**config.mk**
```make
export PLATFORM = asap7
export DESIGN_NAME = sram_a_column_reader
export DESIGN_NICKNAME = d
export VERILOG_FILES = /design/src/rtl/sram_a_column_reader_pkg.sv /design/src/rtl/sram_a_column_reader.sv
export SDC_FILE = /design/constraint.sdc
export NUM_CORES = 1
export LEC_CHECK = 0
export ABC_AREA = 1
export BUFFER_PORTS_ARGS = -buffer_cell BUFx2_ASAP7_75t_R
export CORE_MARGIN = 1
export CORE_UTILIZATION = 55
export CORNER = BC
export DETAILED_ROUTE_END_ITERATION = 6
export PLACE_DENSITY = 0.79
export SYNTH_ARGS = -nofsm -noshare
export SYNTH_HDL_FRONTEND = slang
export SYNTH_SLANG_ARGS = --single-unit
export TNS_END_PERCENT = 30
```
**constraint.sdc**
```tcl
# times in ps, capacitances in fF
create_clock -name clk -period 320 [get_ports clk]
set_input_delay 48 -clock clk [delete_from_list [all_inputs] [get_ports clk]]
set_output_delay 48 -clock clk [all_outputs]
set_load 0.5 [all_outputs]
```
**src/rtl/sram_a_column_reader_pkg.sv**
```systemverilog
// Shared definitions for the matrix SRAM readers/writers: FSM state encoding
// and SRAM write-enable levels (wen is active-low).
package sram_a_column_reader_pkg;

    typedef enum logic [2:0] {
        ST_IDLE,
        ST_FETCH,
        ST_DRAIN,
        ST_EMIT,
        ST_DONE
    } state_t;

    localparam logic WEN_READ  = 1'b1;
    localparam logic WEN_WRITE = 1'b0;

endpackage

```
**src/rtl/sram_a_column_reader.sv**
```systemverilog
// Streams an N x N row-major matrix out of a single-port SRAM one column at a
// time, presenting each column as an N-element vector on a valid/ready port.
module sram_a_column_reader
    import sram_a_column_reader_pkg::*;
#(
    parameter int DATA_W = 8,
    parameter int ADDR_W = 11,
    parameter int N      = 4
) (
    input  logic                  clk,
    input  logic                  rst_n,
    input  logic                  start,
    input  logic [ADDR_W-1:0]     base_addr,
    output logic                  busy,
    output logic                  done,
    output logic                  sram_en,
    output logic                  sram_wen,
    output logic [ADDR_W-1:0]     sram_addr,
    input  logic [DATA_W-1:0]     sram_q,
    output logic                  out_valid,
    input  logic                  out_ready,
    output logic [N*DATA_W-1:0]   out_data
);

    localparam int CW = (N > 1) ? $clog2(N) : 1;

    state_t            state;
    logic [ADDR_W-1:0] base_q;
    logic [CW-1:0]     col;
    logic [CW-1:0]     fetch_row;
    logic [CW-1:0]     cap_row;
    logic              rd_pend;
    logic              last_cap;

    // Element address of A[row][col]; wraps modulo 2^ADDR_W.
    function automatic logic [ADDR_W-1:0] elem_addr(
        input logic [ADDR_W-1:0] base,
        input logic [CW-1:0]     row,
        input logic [CW-1:0]     c
    );
        return base + (ADDR_W'(row) * ADDR_W'(N)) + ADDR_W'(c);
    endfunction

    assign sram_wen = WEN_READ;
    assign last_cap = rd_pend && (cap_row == CW'(N-1));

    always_ff @(posedge clk or negedge rst_n) begin
        if (!rst_n) begin
            state     <= ST_IDLE;
            busy      <= 1'b0;
            done      <= 1'b0;
            sram_en   <= 1'b0;
            sram_addr <= '0;
            out_valid <= 1'b0;
            out_data  <= '0;
            base_q    <= '0;
            col       <= '0;
            fetch_row <= '0;
            cap_row   <= '0;
            rd_pend   <= 1'b0;
        end else begin
            // Read data returns one edge after the SRAM samples the address.
            rd_pend <= sram_en;

            case (state)
                ST_IDLE: begin
                    done    <= 1'b0;
                    sram_en <= 1'b0;
                    if (start) begin
                        base_q    <= base_addr;
                        col       <= '0;
                        busy      <= 1'b1;
                        sram_en   <= 1'b1;
                        sram_addr <= elem_addr(base_addr, '0, '0);
                        fetch_row <= CW'(1);
                        state     <= ST_FETCH;
                    end
                end
                ST_FETCH: begin
                    sram_en   <= 1'b1;
                    sram_addr <= elem_addr(base_q, fetch_row, col);
                    if (fetch_row == CW'(N-1)) begin
                        state <= ST_DRAIN;
                    end else begin
                        fetch_row <= fetch_row + 1'b1;
                    end
                end
                ST_DRAIN: begin
                    sram_en <= 1'b0;
                    if (last_cap) begin
                        out_valid <= 1'b1;
                        state     <= ST_EMIT;
                    end
                end
                ST_EMIT: begin
                    sram_en <= 1'b0;
                    if (out_ready) begin
                        out_valid <= 1'b0;
                        if (col == CW'(N-1)) begin
                            done  <= 1'b1;
                            busy  <= 1'b0;
                            state <= ST_DONE;
                        end else begin
                            // Next column starts fetching on the handshake edge.
                            col       <= col + 1'b1;
                            sram_en   <= 1'b1;
                            sram_addr <= elem_addr(base_q, '0, col + 1'b1);
                            fetch_row <= CW'(1);
                            state     <= ST_FETCH;
                        end
                    end
                end
                ST_DONE: begin
                    done    <= 1'b0;
                    sram_en <= 1'b0;
                    state   <= ST_IDLE;
                end
                default: begin
                    state <= ST_IDLE;
                end
            endcase

            if (rd_pend) begin
                out_data[DATA_W*cap_row +: DATA_W] <= sram_q;
                cap_row <= (cap_row == CW'(N-1)) ? '0 : cap_row + 1'b1;
            end
        end
    end

endmodule

```
==> flow_summary.toml, run 1 <==
[route]
wirelength_mm = 1.02
dr.pass1.iters = 2
highest_layer = "M5"
wl_m2_microns = 372
final_antenna_net_count = 0
wire_per_inst_microns = 1.58
avgViaCountPerCell = 5.98
wl_m3_microns = 498
vias = 3857
drc = 0
drt_iter0_markers = 59
m4WireLength_microns = 110

[finish]
post-route-util_pct = 67.0
area_growth_pct = 18.1
regArea_sq_um = 25.8
drive_gt1_share_pct = 22.6
fin_nets = 591
fill_cells = 573
num_antenna_cells = 0
stdcell_count = 645
multiInputGateArea_sq_um = 26.3

[setup_path]
crit_type = "reg2reg"
cp-end-kind = "flop"
cpPeakStageDelay_ps = 62
crit_chain = "OR2x2 -> FAx1 -> INVx2 -> NOR2x1 -> NOR2x1 -> AOI21x1 -> NAND3x1 -> XOR2x2 -> AOI21x1 -> NAND2x1"
path_max_fanout = 8
crit_arrival_ps = 294
start_kind = "flop"
critPathTopFamily = "simple AND/OR/NAND/NOR gates"
cp_slowest_cell = "DFFASRHQNx1"
crit_buf_inv = 1
cp.required_ps = 354

[logic_synthesis]
synth_comb_area_leader = "simple AND/OR/NAND/NOR gates"
netlist_area_sq_um = 57.8
ys_seq_area_share_pct = 44.6
synthSimpleGateAreaFrac_pct = 24.1
synth-seq-cells = 68
synth_top_flop_cell = "DFFASRHQNx1"
yosys.area_share.xor_xnor_pct = 2.22
yosysWarningCount = 1
ys_types = 31
synth_compound_area_share_pct = 18.4
yosys.area_share.adder_pct = 0.706
ys_async_sr_fraction_pct = 100
postSynthAreaPerCell_sq_um = 0.134
synth_cells = 432

[cts]
clk_latency_ps = 47
hold_buffers = 0
tritoncts = "done"
clk_pin_slew_ps = 27
root_buffer = "BUFx2"
cts_buffers = 9
ctsHtreeMaxLevel = 3
cts_setup_buffers = 0
numClockSinks = 68
clockBufferDepth = 2
cts_resized = 0

[placement]
post-place-ws_ps = 66.7
hpwl_microns = 812
numPortBuffers = 69
placed_cells = 629
place.gp.congestion = 0.519

[worst_hold_path]
min-delay-path-class = "in2reg"

[timing]
worst_slack_ps = 60.3
worst_pin_slew_ps = 223
slew_viol_final = 0
setup_viol = 0
min_period_ps = 260
hold_viol_final = 0
timing.final.crit_share_pct = 81.1
fin_worst_skew_ps = 4.03
slew_headroom_pct = 30.3
rsz0062_at_grt = "false"
tns_ps = 0
clock.fmax_mhz = 3850

[grt]
grt_pass1_wl_mm = 1.69
grt_start_max_net_pins = 69
grtUsageTotal_pct = 8.66
gr-total-overflow = 0
first_global_vias = 3709

[outcome]
status = "finished clean"

[pwr]
vdd_drop_max_mv = 9.45
power.leakage_nw = 30.4
powerDensity_nw_per_um2 = 31000

[die]
rows = 37
pin_count = 71
die-area_sq_um = 150
initial_core_util_pct = 56.7
core_area_sq_um = 102
die_x_microns = 12.3
die_y_microns = 12.3

[run]
maxCapViolCount = 0
-- cell usage after synthesis, types with 3 or more instances --
master,instances,area share [%]
INVx1,86,6.5
NOR2x1,71,11
DFFASRHQNx1,68,45
AO21x1,57,8.6
AOI21x1,22,4.4
NAND2x1,22,3.3
AND3x1,16,2.4
OAI21x1,12,2.4
AND2x2,10,1.5
BUFx2,10,1.3
NAND3x1,8,2.2
XOR2x2,8,2.2
AO22x1,4,0.91
BUFx6f,4,1.0
OA21x2,4,0.71
AO21x2,3,0.53
INVx2,3,0.30
NAND2x2,3,0.76
NAND3x2,3,1.5
-- power by group --
part	switching (W)	leakage, nW	internal [W]
Clock	0.000122	1.26	0.000102
Combinational	0.000664	21.2	0.000537
Sequential	0.000131	7.86	0.000560
Total	0.000917	30.4	0.00120
-- metal layers --
layer	track usage (%)	vias up
M1	-	1524
M2	18.9	2071
M3	17.8	223
M4	2.67	39
M5	3.12	0
M6	0	0
M7	0	-
-- path summary, 6_finish.rpt --
path | from | endpoint | slack [ps] | depth (start not counted)
max in group asynchronous | rst_n | state[0]$_DFFE_PN0P_ | 235 | 1
hold / removal | base_addr[10] | base_q[10]$_DFFE_PN0P_ | 11 | 2
setup reg to reg | col[0]$_DFFE_PN0P_ | sram_addr[10]$_DFFE_PN0P_ | 60 | 10
hold reg to reg | sram_en$_DFFE_PN0P_ | rd_pend$_DFF_PN0_ | 35 | 1
min in group asynchronous | rst_n | out_data[1]$_DFFE_PN0P_ | 39 | 1
setup / recovery | col[0]$_DFFE_PN0P_ | sram_addr[10]$_DFFE_PN0P_ | 60 | 10
-- cell families (layout without fill, tap and decap cells) --
group	count (synthesis)	in the layout
AND/OR/NAND/NOR	140	140
buffers and inverters	108	179
AO/OA/AOI/OAI	105	105
XOR/XNOR	8	8
adder cells (fa/ha/maj)	2	2
flip-flops	68	68
other	1	69
-- cell usage in the layout (no fill, tap or decap), drive strengths merged --
master and instances:
AND2 10, AND3 16, AO21 60, AO22 4, AO221 1, AOI21 22
AOI22 2, BUF 83, DFFASRHQN 68, FA 2, INV 96, NAND2 25
NAND3 11, NOR2 73, NOR3 1, OA21 4, OAI21 12, OR2 2
OR3 2, TIEHI 69, XOR2 8
-- stage by stage --
| step | total power, W | cell area, sq um | hold WS (ps) |
|---|---|---|---|
| finish | 0.00212 | 68.3 | 11.1 |
| global route | 0.00221 | 68.3 | 7.34 |
| CTS | 0.00213 | 68.3 | 9.96 |
| detailed placement | 0.00191 | 66.6 | 35.5 |
| global placement | 0.00189 | 66.6 | 35.4 |
| floorplan | 0.00172 | 60.8 | 31.1 |
-- worst register-to-register path, stage by stage (launching register included) --
cell and delay [ps]:
DFFASRHQNx1 62, OR2x2 27, FAx1 26, INVx2 14
NOR2x1 11, NOR2x1 10, AOI21x1 34, NAND3x1 18
XOR2x2 28, AOI21x1 8, NAND2x1 10
-- flip-flops by register name (all words and copies together), names as in the netlist --
register   cells
out_data      32
busy           1
sram_en        1
col            2
state          3
rd_pend        1
base_q        11
sram_addr     11
out_valid      1
done           1
fetch_row      2
cap_row        2
-- final cells by class --
cell class	instances	area share (%)
clock buffers	12	1.90
flip-flops and latches	68	37.8
repair buffers	71	7.62
multi-input cells	255	38.5
tie cells	69	4.42
inverters	92	6.15
clock inverters	4	0.513
well taps	74	3.16
Note: power is estimated with default switching activity, not from simulation.
==> run 2: changes to the inputs <==
--- a/config.mk
+++ b/config.mk
@@ -8,10 +8,10 @@
 export ABC_AREA = 1
 export BUFFER_PORTS_ARGS = -buffer_cell BUFx2_ASAP7_75t_R
 export CORE_MARGIN = 1
-export CORE_UTILIZATION = 55
+export CORE_UTILIZATION = 52
 export CORNER = BC
 export DETAILED_ROUTE_END_ITERATION = 6
-export PLACE_DENSITY = 0.79
+export PLACE_DENSITY = 0.78
 export SYNTH_ARGS = -nofsm -noshare
 export SYNTH_HDL_FRONTEND = slang
 export SYNTH_SLANG_ARGS = --single-unit
==> constraint.sdc (replaced) <==
# times in ps, capacitances in fF
create_clock -name clk -period 210 [get_ports clk]
set_input_delay 31.5 -clock clk [delete_from_list [all_inputs] [get_ports clk]]
set_output_delay 31.5 -clock clk [all_outputs]
set_load 0.5 [all_outputs]
==> run 2 against run 1 <==
Against the previous run: the flow now finishes with violations (negative setup slack); non-clock buffer count is 45 higher; clock skew up 0.83 ps; global-route usage up 0.053 points; critical endpoint is now sram_addr[4]$_DFFE_PN0P_.
==> flow_summary.toml, run 2 (synthesis gave the netlist of run 1 again) <==
[pwr]
clkPwrFrac_pct = 9.3
power.leakage_nw = 33.7
powerDensity_nw_per_um2 = 46600
switching_power_w = 0.00145
p_total_w = 0.00336
intPower_w = 0.00191
pwr-share-seq_pct = 29.6
p_comb_share_pct = 61.1
p_sw_share_pct = 43.3
vdd_drop_max_mv = 15.6

[timing]
timing.final.crit_share_pct = 105
hold_viol_final = 0
setup_viol = 8
slew_headroom_pct = 68.0
fin_worst_skew_ps = 4.86
rsz0062_at_grt = "true"
min_period_ps = 221
worst_slack_ps = -10.6
clock.fmax_mhz = 4530
tns_ps = -63.8
slew_viol_final = 0
worst_pin_slew_ps = 102

[grt]
first_global_vias = 3899
grtUsageTotal_pct = 8.71
grt_start_max_net_pins = 29
grt_pass1_wl_mm = 1.82
gr-total-overflow = 0

[finish]
fin_nets = 636
post-route-util_pct = 67.0
num_antenna_cells = 0
drive_gt1_share_pct = 28.2
reg_top3 = "out_data x32, base_q x11, sram_addr x11"
area_growth_pct = 24.7
layout_common_cells = "BUFx2 (94), INVx1 (86), NOR2x1 (71), TIEHIx1 (69), DFFASRHQNx1 (68)"
final_common_cell = "BUFx2"
largest_reg_flops = 32
regMostFlops = "out_data"
design_area_sq_um = 72.1

[placement]
place.gp.congestion = 0.507
hpwl_microns = 858
numPortBuffers = 69
post-place-ws_ps = -5.11
placed_cell_area_sq_um = 69.4

[cts]
clockBufferDepth = 2
cts_buffers = 9
ctsHtreeMaxLevel = 3
tritoncts = "done"
clk_latency_ps = 49
cts_resized = 0
numClockSinks = 68
root_buffer = "BUFx2"
clk_pin_slew_ps = 30

[setup_path]
r2r_end = "sram_addr[4]$_DFFE_PN0P_"
cpPeakStageDelay_ps = 46
reg2reg_depth = 10
crit_top_cell = "NOR2x1"
critPathTopFamily = "simple AND/OR/NAND/NOR gates"
cp.required_ps = 244
start_kind = "flop"
cp-end-kind = "flop"
crit_chain = "OR2x2 -> FAx1 -> INVx2 -> NOR2x1 -> NOR2x1 -> AOI21x1 -> XOR2x2 -> OAI21x1 -> NOR2x1 -> AOI21x1"
r2r-start = "base_q[0]$_DFFE_PN0P_"
cp_slowest_cell = "DFFASRHQNx1"
path_max_fanout = 6
crit_type = "reg2reg"
r2r_setup_slack_ps = -11
crit_arrival_ps = 255
crit_buf_inv = 1

[route]
vias = 4084
final_antenna_net_count = 0
dr.pass1.iters = 4
wire_per_inst_microns = 1.55
drc = 0
drt_iter0_markers = 62
wirelength_mm = 1.07
avgViaCountPerCell = 5.90

[run]
maxCapViolCount = 0

[die]
die-area_sq_um = 157
rows = 38
initial_core_util_pct = 53.8
core_area_sq_um = 107
die_x_microns = 12.5
die_y_microns = 12.5
pin_count = 71

[outcome]
status = "finished with violations"
violations = "negative setup slack"

[worst_hold_path]
min-delay-path-class = "in2async"
-- run 2: repair_timing --
action	in CTS	in global routing
endpoints found under the setup margin	7	8
hold buffers	12	4
endpoints found under the hold margin	38	4
setup buffers	1	0
pin swaps	12	7
-- run 2: worst max path at each step --
stage	from	to	cells past startpoint	slack (ps)
5_1_grt	base_q[0]$_DFFE_PN0P_	sram_addr[5]$_DFFE_PN0P_	11	-19
3_5_place_dp	base_q[0]$_DFFE_PN0P_	sram_addr[5]$_DFFE_PN0P_	11	-5
6_report	base_q[0]$_DFFE_PN0P_	sram_addr[4]$_DFFE_PN0P_	10	-11
3_3_place_gp	base_q[0]$_DFFE_PN0P_	sram_addr[8]$_DFFE_PN0P_	11	-2
2_1_floorplan	col[0]$_DFFE_PN0P_	sram_addr[10]$_DFFE_PN0P_	10	-31
4_1_cts	col[0]$_DFFE_PN0P_	sram_addr[8]$_DFFE_PN0P_	11	-10
-- run 2: power groups by stage --
stage	logic (W)	registers [W]	clock network, W
after floorplan	0.00159	0.00102	0
after global placement	0.00201	0.00101	0
after detailed placement	0.00204	0.00101	0
after CTS	0.00207	0.000995	0.000316
after global routing	0.00216	0.00101	0.000333
final	0.00205	0.000993	0.000312
-- run 2: area by class of cell --
class / count / area [sq um]
fillers: 592 / 35.4
multi-input cells: 255 / 26.3
flip-flops and latches: 68 / 25.8
repair buffers: 116 / 9.14
inverters: 92 / 4.20
tie cells: 69 / 3.02
well taps: 76 / 2.22
clock buffers: 10 / 0.889
clock inverters: 6 / 0.554
-- run 2: routing by layer --
metal  vias up  routed length (microns)  global-route usage [%]
M2        2213                      392                    19.8
M7           -                        0                       0
M6           0                        0                       0
M3         219                      551                    17.5
M1        1614                        -                       -
M4          38                      102                    2.65
M5           0                       29                    2.71
-- run 2: metrics by stage --
step / hold slack [ps] / instances
2_1_floorplan: 14.6 / 500
3_3_place_gp: 35.4 / 659
3_5_place_dp: 35.6 / 659
4_1_cts: 1.59 / 688
5_1_grt: 0.0433 / 692
6_report: 3.44 / 692
==> run 3: changes to the inputs <==
--- a/config.mk
+++ b/config.mk
@@ -6,12 +6,12 @@
 export NUM_CORES = 1
 export LEC_CHECK = 0
 export ABC_AREA = 1
-export BUFFER_PORTS_ARGS = -buffer_cell BUFx2_ASAP7_75t_R
 export CORE_MARGIN = 1
-export CORE_UTILIZATION = 52
+export CORE_UTILIZATION = 55
 export CORNER = BC
 export DETAILED_ROUTE_END_ITERATION = 6
-export PLACE_DENSITY = 0.78
+export DONT_BUFFER_PORTS = 1
+export PLACE_DENSITY = 0.76
 export SYNTH_ARGS = -nofsm -noshare
 export SYNTH_HDL_FRONTEND = slang
 export SYNTH_SLANG_ARGS = --single-unit
==> run 3 against run 2 <==
Against the previous run: the flow still finishes with violations (negative setup slack); clock skew shrank 1.5 ps; non-clock buffer count decreased by 51; hold slack gained 1.3 ps; register-to-register slack better by 2 ps; critical path depth up 1; combinational power shrank 5%; sequential share of layout area is 1.9 points higher; sequential cell count is the same; clock power is 7.7% higher; global-route usage increased by 0.41 points.
==> flow_summary.toml, run 3 (synthesis gave the netlist of run 1 again) <==
[setup_path]
cp.required_ps = 243
path_depth = 11
reg2reg_depth = 11
cpPeakStageDelay_ps = 45
r2r_setup_slack_ps = -9
r2r_end = "sram_addr[9]$_DFFE_PN0P_"
path_max_fanout = 6
crit_top_cell = "AOI21x1"
crit_chain = "OR2x2 -> FAx1 -> INVx2 -> NOR2x1 -> NOR2x1 -> AOI21x1 -> BUFx3 -> NAND3x1 -> AOI21x1 -> NAND2x1 -> AOI21x1"
crit_buf_inv = 2
endpoint = "sram_addr[9]$_DFFE_PN0P_"
critPathTopFamily = "simple AND/OR/NAND/NOR gates"
start_kind = "flop"
cp_slowest_cell = "DFFASRHQNx1"
startpoint = "base_q[0]$_DFFE_PN0P_"
crit_type = "reg2reg"
crit_arrival_ps = 252
cp-end-kind = "flop"
r2r-start = "base_q[0]$_DFFE_PN0P_"

[cts]
cts_buffers = 9
root_buffer = "BUFx2"
clk_latency_ps = 45
tritoncts = "done"
clockBufferDepth = 2
ctsHtreeMaxLevel = 3
numClockSinks = 68
clk_pin_slew_ps = 23

[timing]
worst_pin_slew_ps = 234
setup_viol = 8
slew_viol_final = 0
rsz0062_at_grt = "true"
tns_ps = -52.3
min_period_ps = 219
clock.fmax_mhz = 4570
timing.final.crit_share_pct = 104
slew_headroom_pct = 26.7
worst_slack_ps = -8.99
fin_worst_skew_ps = 3.32
hold_viol_final = 0

[die]
core_area_sq_um = 102
rows = 37
die_y_microns = 12.3
initial_core_util_pct = 56.7
pin_count = 71
die_x_microns = 12.3
die-area_sq_um = 150

[pwr]
powerDensity_nw_per_um2 = 47900
switching_power_w = 0.00139
clkPwrFrac_pct = 10.2
pwr-share-seq_pct = 30.4
p_comb_share_pct = 59.4
vdd_drop_max_mv = 13.9
p_sw_share_pct = 42.3
intPower_w = 0.00189
power.leakage_nw = 31.8

[route]
avgViaCountPerCell = 6.11
wirelength_mm = 1.06
wire_per_inst_microns = 1.66
drt_iter0_markers = 73
drc = 0
dr.pass1.iters = 4
vias = 3901
final_antenna_net_count = 0

[placement]
placed_cell_area_sq_um = 64.0
hpwl_microns = 816
place.gp.congestion = 0.499
placed_cells = 587
numPortBuffers = 0

[run]
maxCapViolCount = 0

[finish]
num_antenna_cells = 0
stdcell_count = 638
largest_reg_flops = 32
regMostFlops = "out_data"
design_area_sq_um = 68.5
drive_gt1_share_pct = 22.2
reg_top3 = "out_data x32, base_q x11, sram_addr x11"
final_common_cell = "INVx1"
area_growth_pct = 18.5
fin_nets = 585
layout_common_cells = "INVx1 (84), NOR2x1 (71), TIEHIx1 (69), DFFASRHQNx1 (68), AO21x1 (57)"

[grt]
first_global_vias = 3734
grt_pass1_wl_mm = 1.76
gr-total-overflow = 0
grt_start_max_net_pins = 69
grtUsageTotal_pct = 9.12

[outcome]
violations = "negative setup slack"
status = "finished with violations"

[worst_hold_path]
min-delay-path-class = "in2reg"
==> run 3: cell count changes in the layout (fill, tap and decap cells not counted) <==
cell,previous run,this run
AND3x1,16,15
AND3x4,0,1
BUFx12,1,2
BUFx2,94,43
BUFx3,27,31
BUFx6f,4,2
BUFx8,0,2
INVx1,86,84
INVx2,3,5
INVx3,4,2
INVx5,4,0
==> run 3: per-layer routing <==
metal,wire (microns),GRT usage (%),share of wire (%)
M7,0,0,0
M4,133,2.65,13
M5,33,2.85,3.1
M6,0,0,0
M2,361,20.2,34
M3,528,18.9,50
==> run 3: final cells by class <==
cell class                 instances  area (sq um)
clock buffer                      15          1.62
fill                             547          33.4
inverter                          92          4.23
multi-input combinational        255          26.4
sequential                        68          25.8
tap                               74          2.16
tie                               69          3.02
timing repair buffer              65          5.34
==> run 3: metrics by stage <==
stage | utilization, % | power [W] | hold slack [ps] | worst slack [ps]
final | 67.2 | 0.00328 | 4.74 | -8.99
after global routing | 67.2 | 0.00342 | 1.75 | -18.0
after CTS | 66.9 | 0.00328 | 3.26 | -9.06
after detailed placement | 62.8 | 0.00285 | 16.3 | -7.95
after global placement | 62.8 | 0.00282 | 16.1 | -2.79
after floorplan | - | 0.00261 | 14.6 | -31.1
==> run 3: worst min-delay path, stage by stage <==
cell	delay (ps)
INVx1	9
NOR2x1	10
AO21x1	13
==> run 3: power groups by stage <==
stage          combinational (W)  sequential (W)  clock [W]
2_1_floorplan            0.00159         0.00102          0
3_3_place_gp             0.00181         0.00101          0
3_5_place_dp             0.00184         0.00101          0
4_1_cts                  0.00194        0.000999   0.000339
5_1_grt                  0.00205         0.00101   0.000354
6_report                 0.00195        0.000998   0.000336
==> run 3: how the worst min path moves through the flow <==
| stage | startpoint | end | slack, ps | depth (start not counted) |
|---|---|---|---|---|
| floorplan | rst_n | base_q[0]$_DFFE_PN0P_ | 15 | 0 |
| global placement | rst_n | out_data[15]$_DFFE_PN0P_ | 16 | 0 |
| detailed placement | rst_n | out_data[10]$_DFFE_PN0P_ | 16 | 0 |
| CTS | sram_q[7] | out_data[15]$_DFFE_PN0P_ | 3 | 3 |
| global route | sram_q[5] | out_data[13]$_DFFE_PN0P_ | 2 | 3 |
| finish | sram_q[7] | out_data[15]$_DFFE_PN0P_ | 5 | 3 |
==> run 3: what timing repair did <==
item / in CTS / in global routing
hold buffers: 32 / 0
setup buffers: 2 / 2
hold endpoints to repair: 95 / 0
resized for setup: 2 / 4
setup endpoints to repair: 8 / 12
pin swaps: 11 / 6
